**src/rtl/serie_paralelo_rx_pkg.sv**
```systemverilog
// -----------------------------------------------------------------------------
// serie_paralelo_rx_pkg
// Shared PHY definitions used by both the serializer and the deserializer:
//   - IDLE_CHAR_DEFAULT : comma/idle byte sent whenever no payload is pending
//   - BC_NEEDED_DEFAULT : consecutive aligned idle bytes required to lock
//   - rx_state_e        : receiver alignment FSM encoding
// -----------------------------------------------------------------------------
package serie_paralelo_rx_pkg;

  localparam logic [7:0] IDLE_CHAR_DEFAULT = 8'hBC;
  localparam int         BC_NEEDED_DEFAULT = 4;

  typedef enum logic [1:0] {
    ST_SEARCH = 2'd0,  // bit-level hunt for the first idle byte
    ST_ALIGN  = 2'd1,  // byte framing assumed, counting aligned idle bytes
    ST_ACTIVE = 2'd2   // locked; decoding payload bytes
  } rx_state_e;

endpackage

```
**src/rtl/serie_paralelo_rx.sv**
```systemverilog
// -----------------------------------------------------------------------------
// serie_paralelo_rx
// Serial-to-parallel receiver with comma-based byte alignment. Bits arrive MSB
// first, one per clk_8f. The FSM hunts bit by bit for IDLE_CHAR, then requires
// BC_NEEDED consecutive aligned idle bytes before declaring lock. Once locked,
// every byte boundary pulses byte_strobe; non-idle bytes are also presented
// on data_out with a one-cycle valid_out. Lock is held until reset.
//
// Ports
//   clk_8f      in   bit clock, rising edge
//   reset       in   synchronous, active-low
//   data_in     in   serial bit stream, MSB of each byte first
//   data_out    out  [7:0] last received payload (non-idle) byte
//   valid_out   out  one-cycle pulse when data_out holds a new payload byte
//   byte_strobe out  one-cycle pulse on every byte boundary while locked
//   active      out  high while locked
// -----------------------------------------------------------------------------
module serie_paralelo_rx
  import serie_paralelo_rx_pkg::*;
#(
  parameter int         BC_NEEDED = BC_NEEDED_DEFAULT,
  parameter logic [7:0] IDLE_CHAR = IDLE_CHAR_DEFAULT
) (
  input  logic       clk_8f,
  input  logic       reset,
  input  logic       data_in,
  output logic [7:0] data_out,
  output logic       valid_out,
  output logic       byte_strobe,
  output logic       active
);

  localparam int BCW = $clog2(BC_NEEDED + 1);
  localparam logic [BCW-1:0] BC_FULL     = BCW'(BC_NEEDED);
  localparam logic [BCW:0]   BC_FULL_EXT = (BCW+1)'(BC_NEEDED);

  // Only the seven most recent bits need storing: the eighth bit of the
  // candidate byte is always the live data_in.
  logic [6:0]     sr_q, sr_d;
  rx_state_e      state_q, state_d;
  logic [2:0]     bit_cnt_q, bit_cnt_d;
  logic [BCW-1:0] bc_cnt_q, bc_cnt_d;
  logic [7:0]     data_q, data_d;
  logic           valid_q, valid_d;
  logic           strobe_q, strobe_d;
  logic           active_q, active_d;

  logic [7:0]     cand_s;
  logic           boundary_s;
  logic [BCW:0]   bc_inc_s;

  // Next-state, counter and output computation
  always_comb begin
    cand_s     = {sr_q, data_in};
    boundary_s = (bit_cnt_q == 3'd7);
    bc_inc_s   = {1'b0, bc_cnt_q} + (BCW+1)'(1);

    sr_d      = cand_s[6:0];
    state_d   = state_q;
    bit_cnt_d = bit_cnt_q + 3'd1;
    bc_cnt_d  = bc_cnt_q;
    data_d    = data_q;
    valid_d   = 1'b0;
    strobe_d  = 1'b0;

    case (state_q)
      ST_SEARCH: begin
        // Framing starts fresh on the cycle after the idle byte completes
        bit_cnt_d = 3'd0;
        if (cand_s == IDLE_CHAR) begin
          bc_cnt_d = BCW'(1);
          if (BC_FULL <= BCW'(1)) begin
            state_d = ST_ACTIVE;
          end else begin
            state_d = ST_ALIGN;
          end
        end else begin
          bc_cnt_d = '0;
          state_d  = ST_SEARCH;
        end
      end

      ST_ALIGN: begin
        if (boundary_s) begin
          if (cand_s == IDLE_CHAR) begin
            if (bc_inc_s >= BC_FULL_EXT) begin
              bc_cnt_d = BC_FULL;
              state_d  = ST_ACTIVE;
            end else begin
              bc_cnt_d = bc_inc_s[BCW-1:0];
              state_d  = ST_ALIGN;
            end
          end else begin
            // Any non-idle aligned byte voids all credit gathered so far
            bc_cnt_d = '0;
            state_d  = ST_SEARCH;
          end
        end else begin
          state_d = ST_ALIGN;
        end
      end

      ST_ACTIVE: begin
        if (boundary_s) begin
          strobe_d = 1'b1;
          if (cand_s != IDLE_CHAR) begin
            data_d  = cand_s;
            valid_d = 1'b1;
          end else begin
            data_d  = data_q;
            valid_d = 1'b0;
          end
        end else begin
          strobe_d = 1'b0;
        end
      end

      default: begin
        state_d   = ST_SEARCH;
        bc_cnt_d  = '0;
        bit_cnt_d = 3'd0;
      end
    endcase

    active_d = (state_d == ST_ACTIVE);
  end

  // State and output registers with synchronous active-low reset
  always_ff @(posedge clk_8f) begin
    if (!reset) begin
      sr_q      <= 7'd0;
      state_q   <= ST_SEARCH;
      bit_cnt_q <= 3'd0;
      bc_cnt_q  <= '0;
      data_q    <= 8'h00;
      valid_q   <= 1'b0;
      strobe_q  <= 1'b0;
      active_q  <= 1'b0;
    end else begin
      sr_q      <= sr_d;
      state_q   <= state_d;
      bit_cnt_q <= bit_cnt_d;
      bc_cnt_q  <= bc_cnt_d;
      data_q    <= data_d;
      valid_q   <= valid_d;
      strobe_q  <= strobe_d;
      active_q  <= active_d;
    end
  end

  assign data_out    = data_q;
  assign valid_out   = valid_q;
  assign byte_strobe = strobe_q;
  assign active      = active_q;

endmodule

```
**config.mk**
```make
export PLATFORM = asap7
export DESIGN_NAME = serie_paralelo_rx
export DESIGN_NICKNAME = d
export VERILOG_FILES = /design/src/rtl/serie_paralelo_rx_pkg.sv /design/src/rtl/serie_paralelo_rx.sv
export SDC_FILE = /design/constraint.sdc
export NUM_CORES = 1
export LEC_CHECK = 0
export ABC_AREA = 1
export BUFFER_PORTS_ARGS = -buffer_cell BUFx4_ASAP7_75t_R
export CELL_PAD_IN_SITES_DETAIL_PLACEMENT = 0
export CELL_PAD_IN_SITES_GLOBAL_PLACEMENT = 1
export CORE_MARGIN = 1
export CORE_UTILIZATION = 43
export CORNER = BC
export CTS_CLUSTER_SIZE = 10
export DETAILED_ROUTE_END_ITERATION = 7
export PLACE_DENSITY_LB_ADDON = 0.1
export SYNTH_ARGS = -nofsm -noshare
export SYNTH_HDL_FRONTEND = slang
export SYNTH_SLANG_ARGS = --single-unit
```
**constraint.sdc**
```tcl
# times in ps, capacitances in fF
create_clock -name clk_8f -period 185 [get_ports clk_8f]
set_clock_uncertainty 10 [all_clocks]
set_input_delay 37 -clock clk_8f [delete_from_list [all_inputs] [get_ports clk_8f]]
set_output_delay 37 -clock clk_8f [all_outputs]
set_load 5 [all_outputs]
```
==> Implementation_results.wiki, run 1 <==
{| class="wikitable"
! Metric !! Value
|-
| Count of placed standard cells including taps || 181
|-
| Status || complete, no violations
|-
| Hold buffers post-CTS || 0
|-
| Total of flip-flops plus latches after synthesis || 25
|-
| Relative area change from synthesis to final layout || 18.2%
|-
| Number of cells produced by synthesis || 124
|-
| Global-route layer with the greatest usage || M2
|-
| Proportion of layout cells with a drive suffix above 1 || 0.348
|-
| Global-route M2 utilization || 0.102
|-
| Die Span Y || 8.20 um
|-
| Master cell of the clock root buffer || BUFx2
|-
| Simple-gate portion of the synthesized area || 0.311
|-
| Wire length on M2 || roughly 95 um
|-
| Endpoint arrival time on the critical path || between 100 and 150 ps
|-
| Total of endpoints with negative setup slack in the final report || 0
|-
| Maximum capacitance violations || 0
|-
| Clock transition at the registers of the reported paths || 32 ps
|-
| Cell with the biggest individual delay on the critical path || DFFHQNx1
|-
| Syn avg cell area || between 0.1 and 0.15 um^2
|-
| M4 usage in global routing || 0.0172
|-
| Io pins || 14
|-
| Period utilization || 0.961
|-
| Max-Slew Margin vs Limit || 0.847
|-
| Number of standard-cell rows in the floorplan || 22
|-
| Total buffers and inverters traversed by the critical path || 2
|-
| Compound-cell area share of the yosys netlist || 0.158
|-
| Number of global-route vias before repair || between 900 and 1,000
|-
| CP delay by family, top || flip-flops
|-
| Nets || 145
|-
| WL/cell || 1.25 um
|-
| H-tree levels || 1
|-
| Highest clock rate || 5620 MHz
|-
| Maximum number of pins on one net before global-route repair || 16
|-
| Gr usage total || 0.0481
|-
| CP Data Required Time || 138 ps
|-
| Vias after detailed routing || 951
|-
| Clock buffer count from CTS || 3
|-
| ANT cells || 0
|-
| Max-slew violation count || 0
|-
| Remaining routing DRC violations || 0
|-
| Core footprint || 36.6 um^2
|-
| Clock tree buffer depth || 2
|-
| M3 layer wire length in the routed design || 117 um
|-
| Drt via density || between 5 and 6
|-
| Worst-skew pair later-pin latency || 37 ps
|-
| Sequential share of the synthesized area || 0.441
|-
| Path type of the worst min-delay path || in -> reg
|-
| Final critical-path required period || 178 ps
|-
| Starting density of the core || 0.452
|-
| Final TNS setup || 0 ps
|-
| Largest family of logic cells by synthesized area || simple AND/OR/NAND/NOR gates
|-
| Crit Path Category || reg -> out
|-
| Number of antenna-violating nets in the routed design || 0
|-
| Pwr/cell area || 17,200 nW/um^2
|-
| M3 capacity usage during global routing || 0.0977
|-
| Sum of overflow across all layers after global routing || 0
|-
| Resize count post-CTS || 0
|-
| Non-Filler Instances || 185
|-
| Xor/xnor cell area share of the yosys netlist || 0
|-
| Die Outline Area || 67.2 um^2
|-
| Fill cell total of the finished layout || between 200 and 250
|-
| IR drop worst, VDD || 4.19 mV
|-
| Number of clock sinks seen by CTS || 25
|-
| Detailed-placement wirelength estimate || between 150 and 200 um
|-
| Cells traversed along the worst timing path || INVx3, BUFx4
|-
| CTS tree || built
|-
| Cell area after technology mapping || 16.5 um^2
|-
| Post-synthesis adder-cell area fraction || 0
|-
| Type of element capturing the critical path || primary output
|-
| First-pass GRT wire length || ~410 um
|-
| First-pass iteration count of the detailed router || 3
|-
| Number of warnings issued by yosys || 1
|-
| Netlist cell types || 21
|-
| Startpoint kind of the worst setup timing path || register
|-
| Transition time of the tightest slew-check pin || 48.9 ps
|-
| Post-Route WL || 231 um
|-
| Delay of the slowest cell on the worst path || about 56 ps
|-
| Largest fanout on the critical path || 3
|-
| Worst Setup Slack, final || between 7 and 8 ps
|-
| Placer's final routability congestion estimate || 0.471
|-
| Net Count, Synth || roughly 130
|-
| Width of the chip || about 8.2 um
|-
| DR iter-0 viols || 3
|-
| Leak pwr || 12.2 nW
|-
| Number of setup buffers added after CTS || 0
|-
| Hold_ws || 7.02 ps
|-
| Final count of hold timing violations || 0
|-
| Unrepaired setup endpoints after global routing || no
|-
| Total M4 wirelength after detailed routing || 10 um
|-
| Pre-CTS worst setup slack || roughly 11 ps
|-
| Number of input and output port buffers inserted || 13
|}
-- layer usage --
layer  vias to the layer above  share of wire
M1                         413              -
M2                         501           0.41
M3                          25           0.51
M4                          12          0.043
M5                           0          0.035
M6                           0              0
M7                           -              0
-- cell usage in the layout, fill, tap and decap left out, types with 2 or more instances in the layout --
cell type and n:
DFFHQNx1 25, INVx1 19, BUFx4 13, NOR2x1 12, NOR2x2 10, NAND2x1 9, OAI21x1 8, AO21x1 6
AOI21x1 6, AND2x2 4, AND3x1 4, INVx3 3, NAND2x2 3, OA21x2 3, AND3x2 3, BUFx2 3
BUFx3 3, INVx2 2
-- registers in the layout, indices dropped and copies added (netlist names) --
register     count
byte_strobe      1
bit_cnt_q        3
valid_out        1
sr_q             7
bc_cnt_q         3
state_q          1
data_out         8
active           1
-- stage by stage --
step                instance area, um^2  utilization  power (W)
floorplan                          16.5            -   0.000220
global placement                   19.1        0.522   0.000223
detailed placement                 19.1        0.522   0.000223
CTS                                19.5        0.534   0.000339
global route                       19.5        0.534   0.000345
finish                             19.5        0.534   0.000337
-- power breakdown --
part / total (W) / leakage, nW / switching (W) / internal (W)
combinational: 0.00000960 / 7.69 / 0.00000614 / 0.00000346
clock: 0.000122 / 0.359 / 0.0000631 / 0.0000591
sequential: 0.000205 / 4.12 / 0.00000146 / 0.000204
-- Yosys cell counts --
library cell | n | area (um^2)
DFFHQNx1 | 25 | 7.29
INVx1 | 19 | 0.831
NOR2x1 | 12 | 1.05
NOR2x2 | 10 | 1.46
NAND2x1 | 9 | 0.787
OAI21x1 | 8 | 0.933
AO21x1 | 6 | 0.525
AOI21x1 | 6 | 0.700
AND2x2 | 4 | 0.350
AND3x1 | 4 | 0.350
AND3x2 | 3 | 0.306
INVx3 | 3 | 0.219
NAND2x2 | 3 | 0.437
OA21x2 | 3 | 0.306
BUFx3 | 2 | 0.175
INVx2 | 2 | 0.117
AND2x4 | 1 | 0.146
BUFx6f | 1 | 0.146
NAND3x1 | 1 | 0.160
OAI22x1 | 1 | 0.146
OR4x1 | 1 | 0.102
-- final timing paths --
kind         depth (start not counted)    start     endpoint  slack [ps]
min                                  2  data_in      sr_q[0]           7
max                                  2   active       active           7
max reg2reg                          6  sr_q[0]  data_out[6]          13
min reg2reg                          1  sr_q[4]      sr_q[5]          30
-- layout make-up --
type	instances	area (um^2)	area share
Clock buffer	4	0.452	0.0231
Sequential cell	25	7.29	0.373
Timing Repair Buffer	16	1.59	0.0813
Inverter	24	1.17	0.0597
Multi-Input combinational cell	72	7.76	0.397
Tap cell	44	1.28	0.0657
-- worst register-to-register path, stage by stage, from the launching register on --
cell and delay (ps):
DFFHQNx1 49, NAND2x1 19, NOR2x2 12, NAND2x2 26
AND2x4 26, OAI21x1 13, NOR2x2 8
-- logic make-up (layout without fill, tap and decap cells) --
group	after synthesis	in the layout
flops	25	25
buf+inv	27	44
compound gates	24	24
simple gates	48	48
Note: power is estimated with default switching activity, not from simulation.
==> inputs of run 2 (changes only) <==
- SETUP_SLACK_MARGIN: not set -> 10.0
==> run 2 against run 1 <==
  * Die area unchanged
  * Fmax up 5.8%
  * Global-route usage up 0.087 points
  * Worst setup slack better by 9.7 ps
  * Sequential share of layout area down 0.93 points
  * Register-to-register slack better by 4 ps
  * Combinational power up 0.7%
  * First-iteration DRC count up 130%
  * Critical path type is now reg -> reg
  * Critical endpoint is now data_out[4]
  * Largest cell class unchanged
==> Implementation_results.wiki, run 2 (synthesis gave the netlist of run 1 again) <==
{| class="wikitable"
! Metric !! Value
|-
| IR drop worst, VDD || 4.18 mV
|-
| Remaining routing DRC violations || 0
|-
| Period utilization || 0.909
|-
| Total of endpoints with negative setup slack in the final report || 0
|-
| Number of clock sinks seen by CTS || 25
|-
| Placer's final routability congestion estimate || around 0.47
|-
| Starting density of the core || 0.452
|-
| Gr usage total || 0.0490
|-
| Nets || 151
|-
| Relative area change from synthesis to final layout || 21.4%
|-
| Clock transition at the registers of the reported paths || slightly above 30 ps
|-
| CP Data Required Time || 203 ps
|-
| Max-slew violation count || 0
|-
| Startpoint kind of the worst setup timing path || register
|-
| Clock tree buffer depth || 2
|-
| Hold buffers post-CTS || 0
|-
| Io pins || 14
|-
| Number of standard-cell rows in the floorplan || 22
|-
| Final Instance Area || between 20 and 25 um^2
|-
| Pre-CTS worst setup slack || 10.7 ps
|-
| Cell with the most instances on the worst path || NOR2x2
|-
| Type of element capturing the critical path || register
|-
| Final critical-path required period || 168 ps
|-
| Instance area at placement || 19.1 um^2
|-
| Unrepaired setup endpoints after global routing || no
|-
| Post-Route WL || 240 um
|-
| Pwr/cell area || approximately 17,000 nW/um^2
|-
| Clock buffer count from CTS || 3
|-
| Path type of the worst min-delay path || in -> reg
|-
| Number of antenna-violating nets in the routed design || 0
|-
| Crit Path Category || reg -> reg
|-
| Master cell of the clock root buffer || BUFx2
|-
| ANT cells || 0
|-
| Fill cell total of the finished layout || 208
|-
| CTS tree || built
|-
| DR iter-0 viols || 7
|-
| Maximum capacitance violations || 0
|-
| Storage element area || 7.30 um^2
|-
| Count of placed standard cells including taps || 181
|-
| Leak pwr || 13.1 nW
|-
| Proportion of layout cells with a drive suffix above 1 || 0.381
|-
| Largest fanout on the critical path || 9
|-
| Number of input and output port buffers inserted || 13
|-
| Cells traversed along the worst timing path || BUFx3, NOR2x2, INVx3, NOR2x2, AND2x4, OAI21x1, NOR2x2
|-
| Cell with the biggest individual delay on the critical path || DFFHQNx2
|-
| Leading cell type in the layout, fill and taps excluded || DFFHQNx1
|-
| Maximum number of pins on one net before global-route repair || 16
|-
| Commonest cells after routing, fill and taps aside || 24 x DFFHQNx1, 19 x INVx1, 13 x BUFx4, 12 x NOR2x1, 10 x NOR2x2
|-
| First-pass GRT wire length || 422 um
|-
| Final count of hold timing violations || 0
|-
| Number of global-route vias before repair || approximately 1,000
|-
| First-pass iteration count of the detailed router || 3
|-
| Drt via density || 5.17
|-
| Highest clock rate || around 6000 MHz
|-
| H-tree levels || 1
|-
| Status || complete, no violations
|-
| Area of combinational cells with multiple inputs || 7.76 um^2
|-
| Worst Setup Slack, final || 16.9 ps
|-
| Die Outline Area || 67.2 um^2
|-
| Number of flip-flops in the largest register || 8
|-
| Sum of overflow across all layers after global routing || 0
|-
| Endpoint arrival time on the critical path || 187 ps
|-
| Delay of the slowest cell on the worst path || 50 ps
|-
| Hold_ws || 7.31 ps
|-
| Vias after detailed routing || 987
|-
| Width of the chip || 8.20 um
|-
| Die Span Y || 8.20 um
|-
| Max-Slew Margin vs Limit || 0.893
|-
| Transition time of the tightest slew-check pin || 34.1 ps
|-
| Detailed-placement wirelength estimate || roughly 190 um
|-
| WL/cell || 1.26 um
|-
| Core footprint || 36.6 um^2
|-
| Final TNS setup || 0 ps
|-
| Worst-skew pair later-pin latency || 37 ps
|-
| Non-Filler Instances || 191
|}
run 2: cell types whose count changed in the layout (fill, tap and decap cells not counted), sizes merged:
cell / change
BUF: +6
run 2: critical path, delay by kind of cell, from the launching register on:
kind	cells	cell delay, ps
AOI/OAI and AO/OA	1	12
buffers and inverters	2	27
DFF	1	50
and+or+nand+nor	4	59
run 2: area by class of cell:
cell class                 count  area share
multi-input combinational     72       0.386
sequential                    25       0.364
timing repair buffer          22       0.105
tap                           44      0.0639
inverter                      24      0.0581
clock buffer                   4      0.0225
run 2: repair_timing:
item	in CTS	in global routing
endpoints found under the setup margin	1	8
setup buffers	2	4
pin swaps	0	1
gates resized for setup	1	0
run 2: where the power goes:
group | leakage [nW] | internal, W | switching [W]
clock | 0.359 | 0.0000591 | 0.0000627
sequential | 4.16 | 0.000204 | 0.00000147
combinational | 8.63 | 0.00000346 | 0.00000620
run 2: final timing paths:
path | start | to | cells after the start | slack (ps)
max | active | data_out[4] | 7 | 17
min reg2reg | sr_q[4] | sr_q[5] | 1 | 31
max reg2reg | active | data_out[4] | 7 | 17
min | data_in | sr_q[0] | 2 | 7
run 2: routing by layer:
layer | up-vias | wire [um] | global-route usage
M5 | 0 | 7 | 0.0187
M3 | 31 | 123 | 0.0991
M7 | - | 0 | 0
M1 | 425 | - | -
M4 | 12 | 10 | 0.0172
M6 | 0 | 0 | 0
M2 | 519 | 98 | 0.104
run 2: stage by stage:
| stage | total power, W | util |
|---|---|---|
| after floorplan | 0.000220 | - |
| after global placement | 0.000223 | 0.522 |
| after detailed placement | 0.000223 | 0.522 |
| after CTS | 0.000339 | 0.539 |
| after global routing | 0.000345 | 0.549 |
| final | 0.000336 | 0.549 |
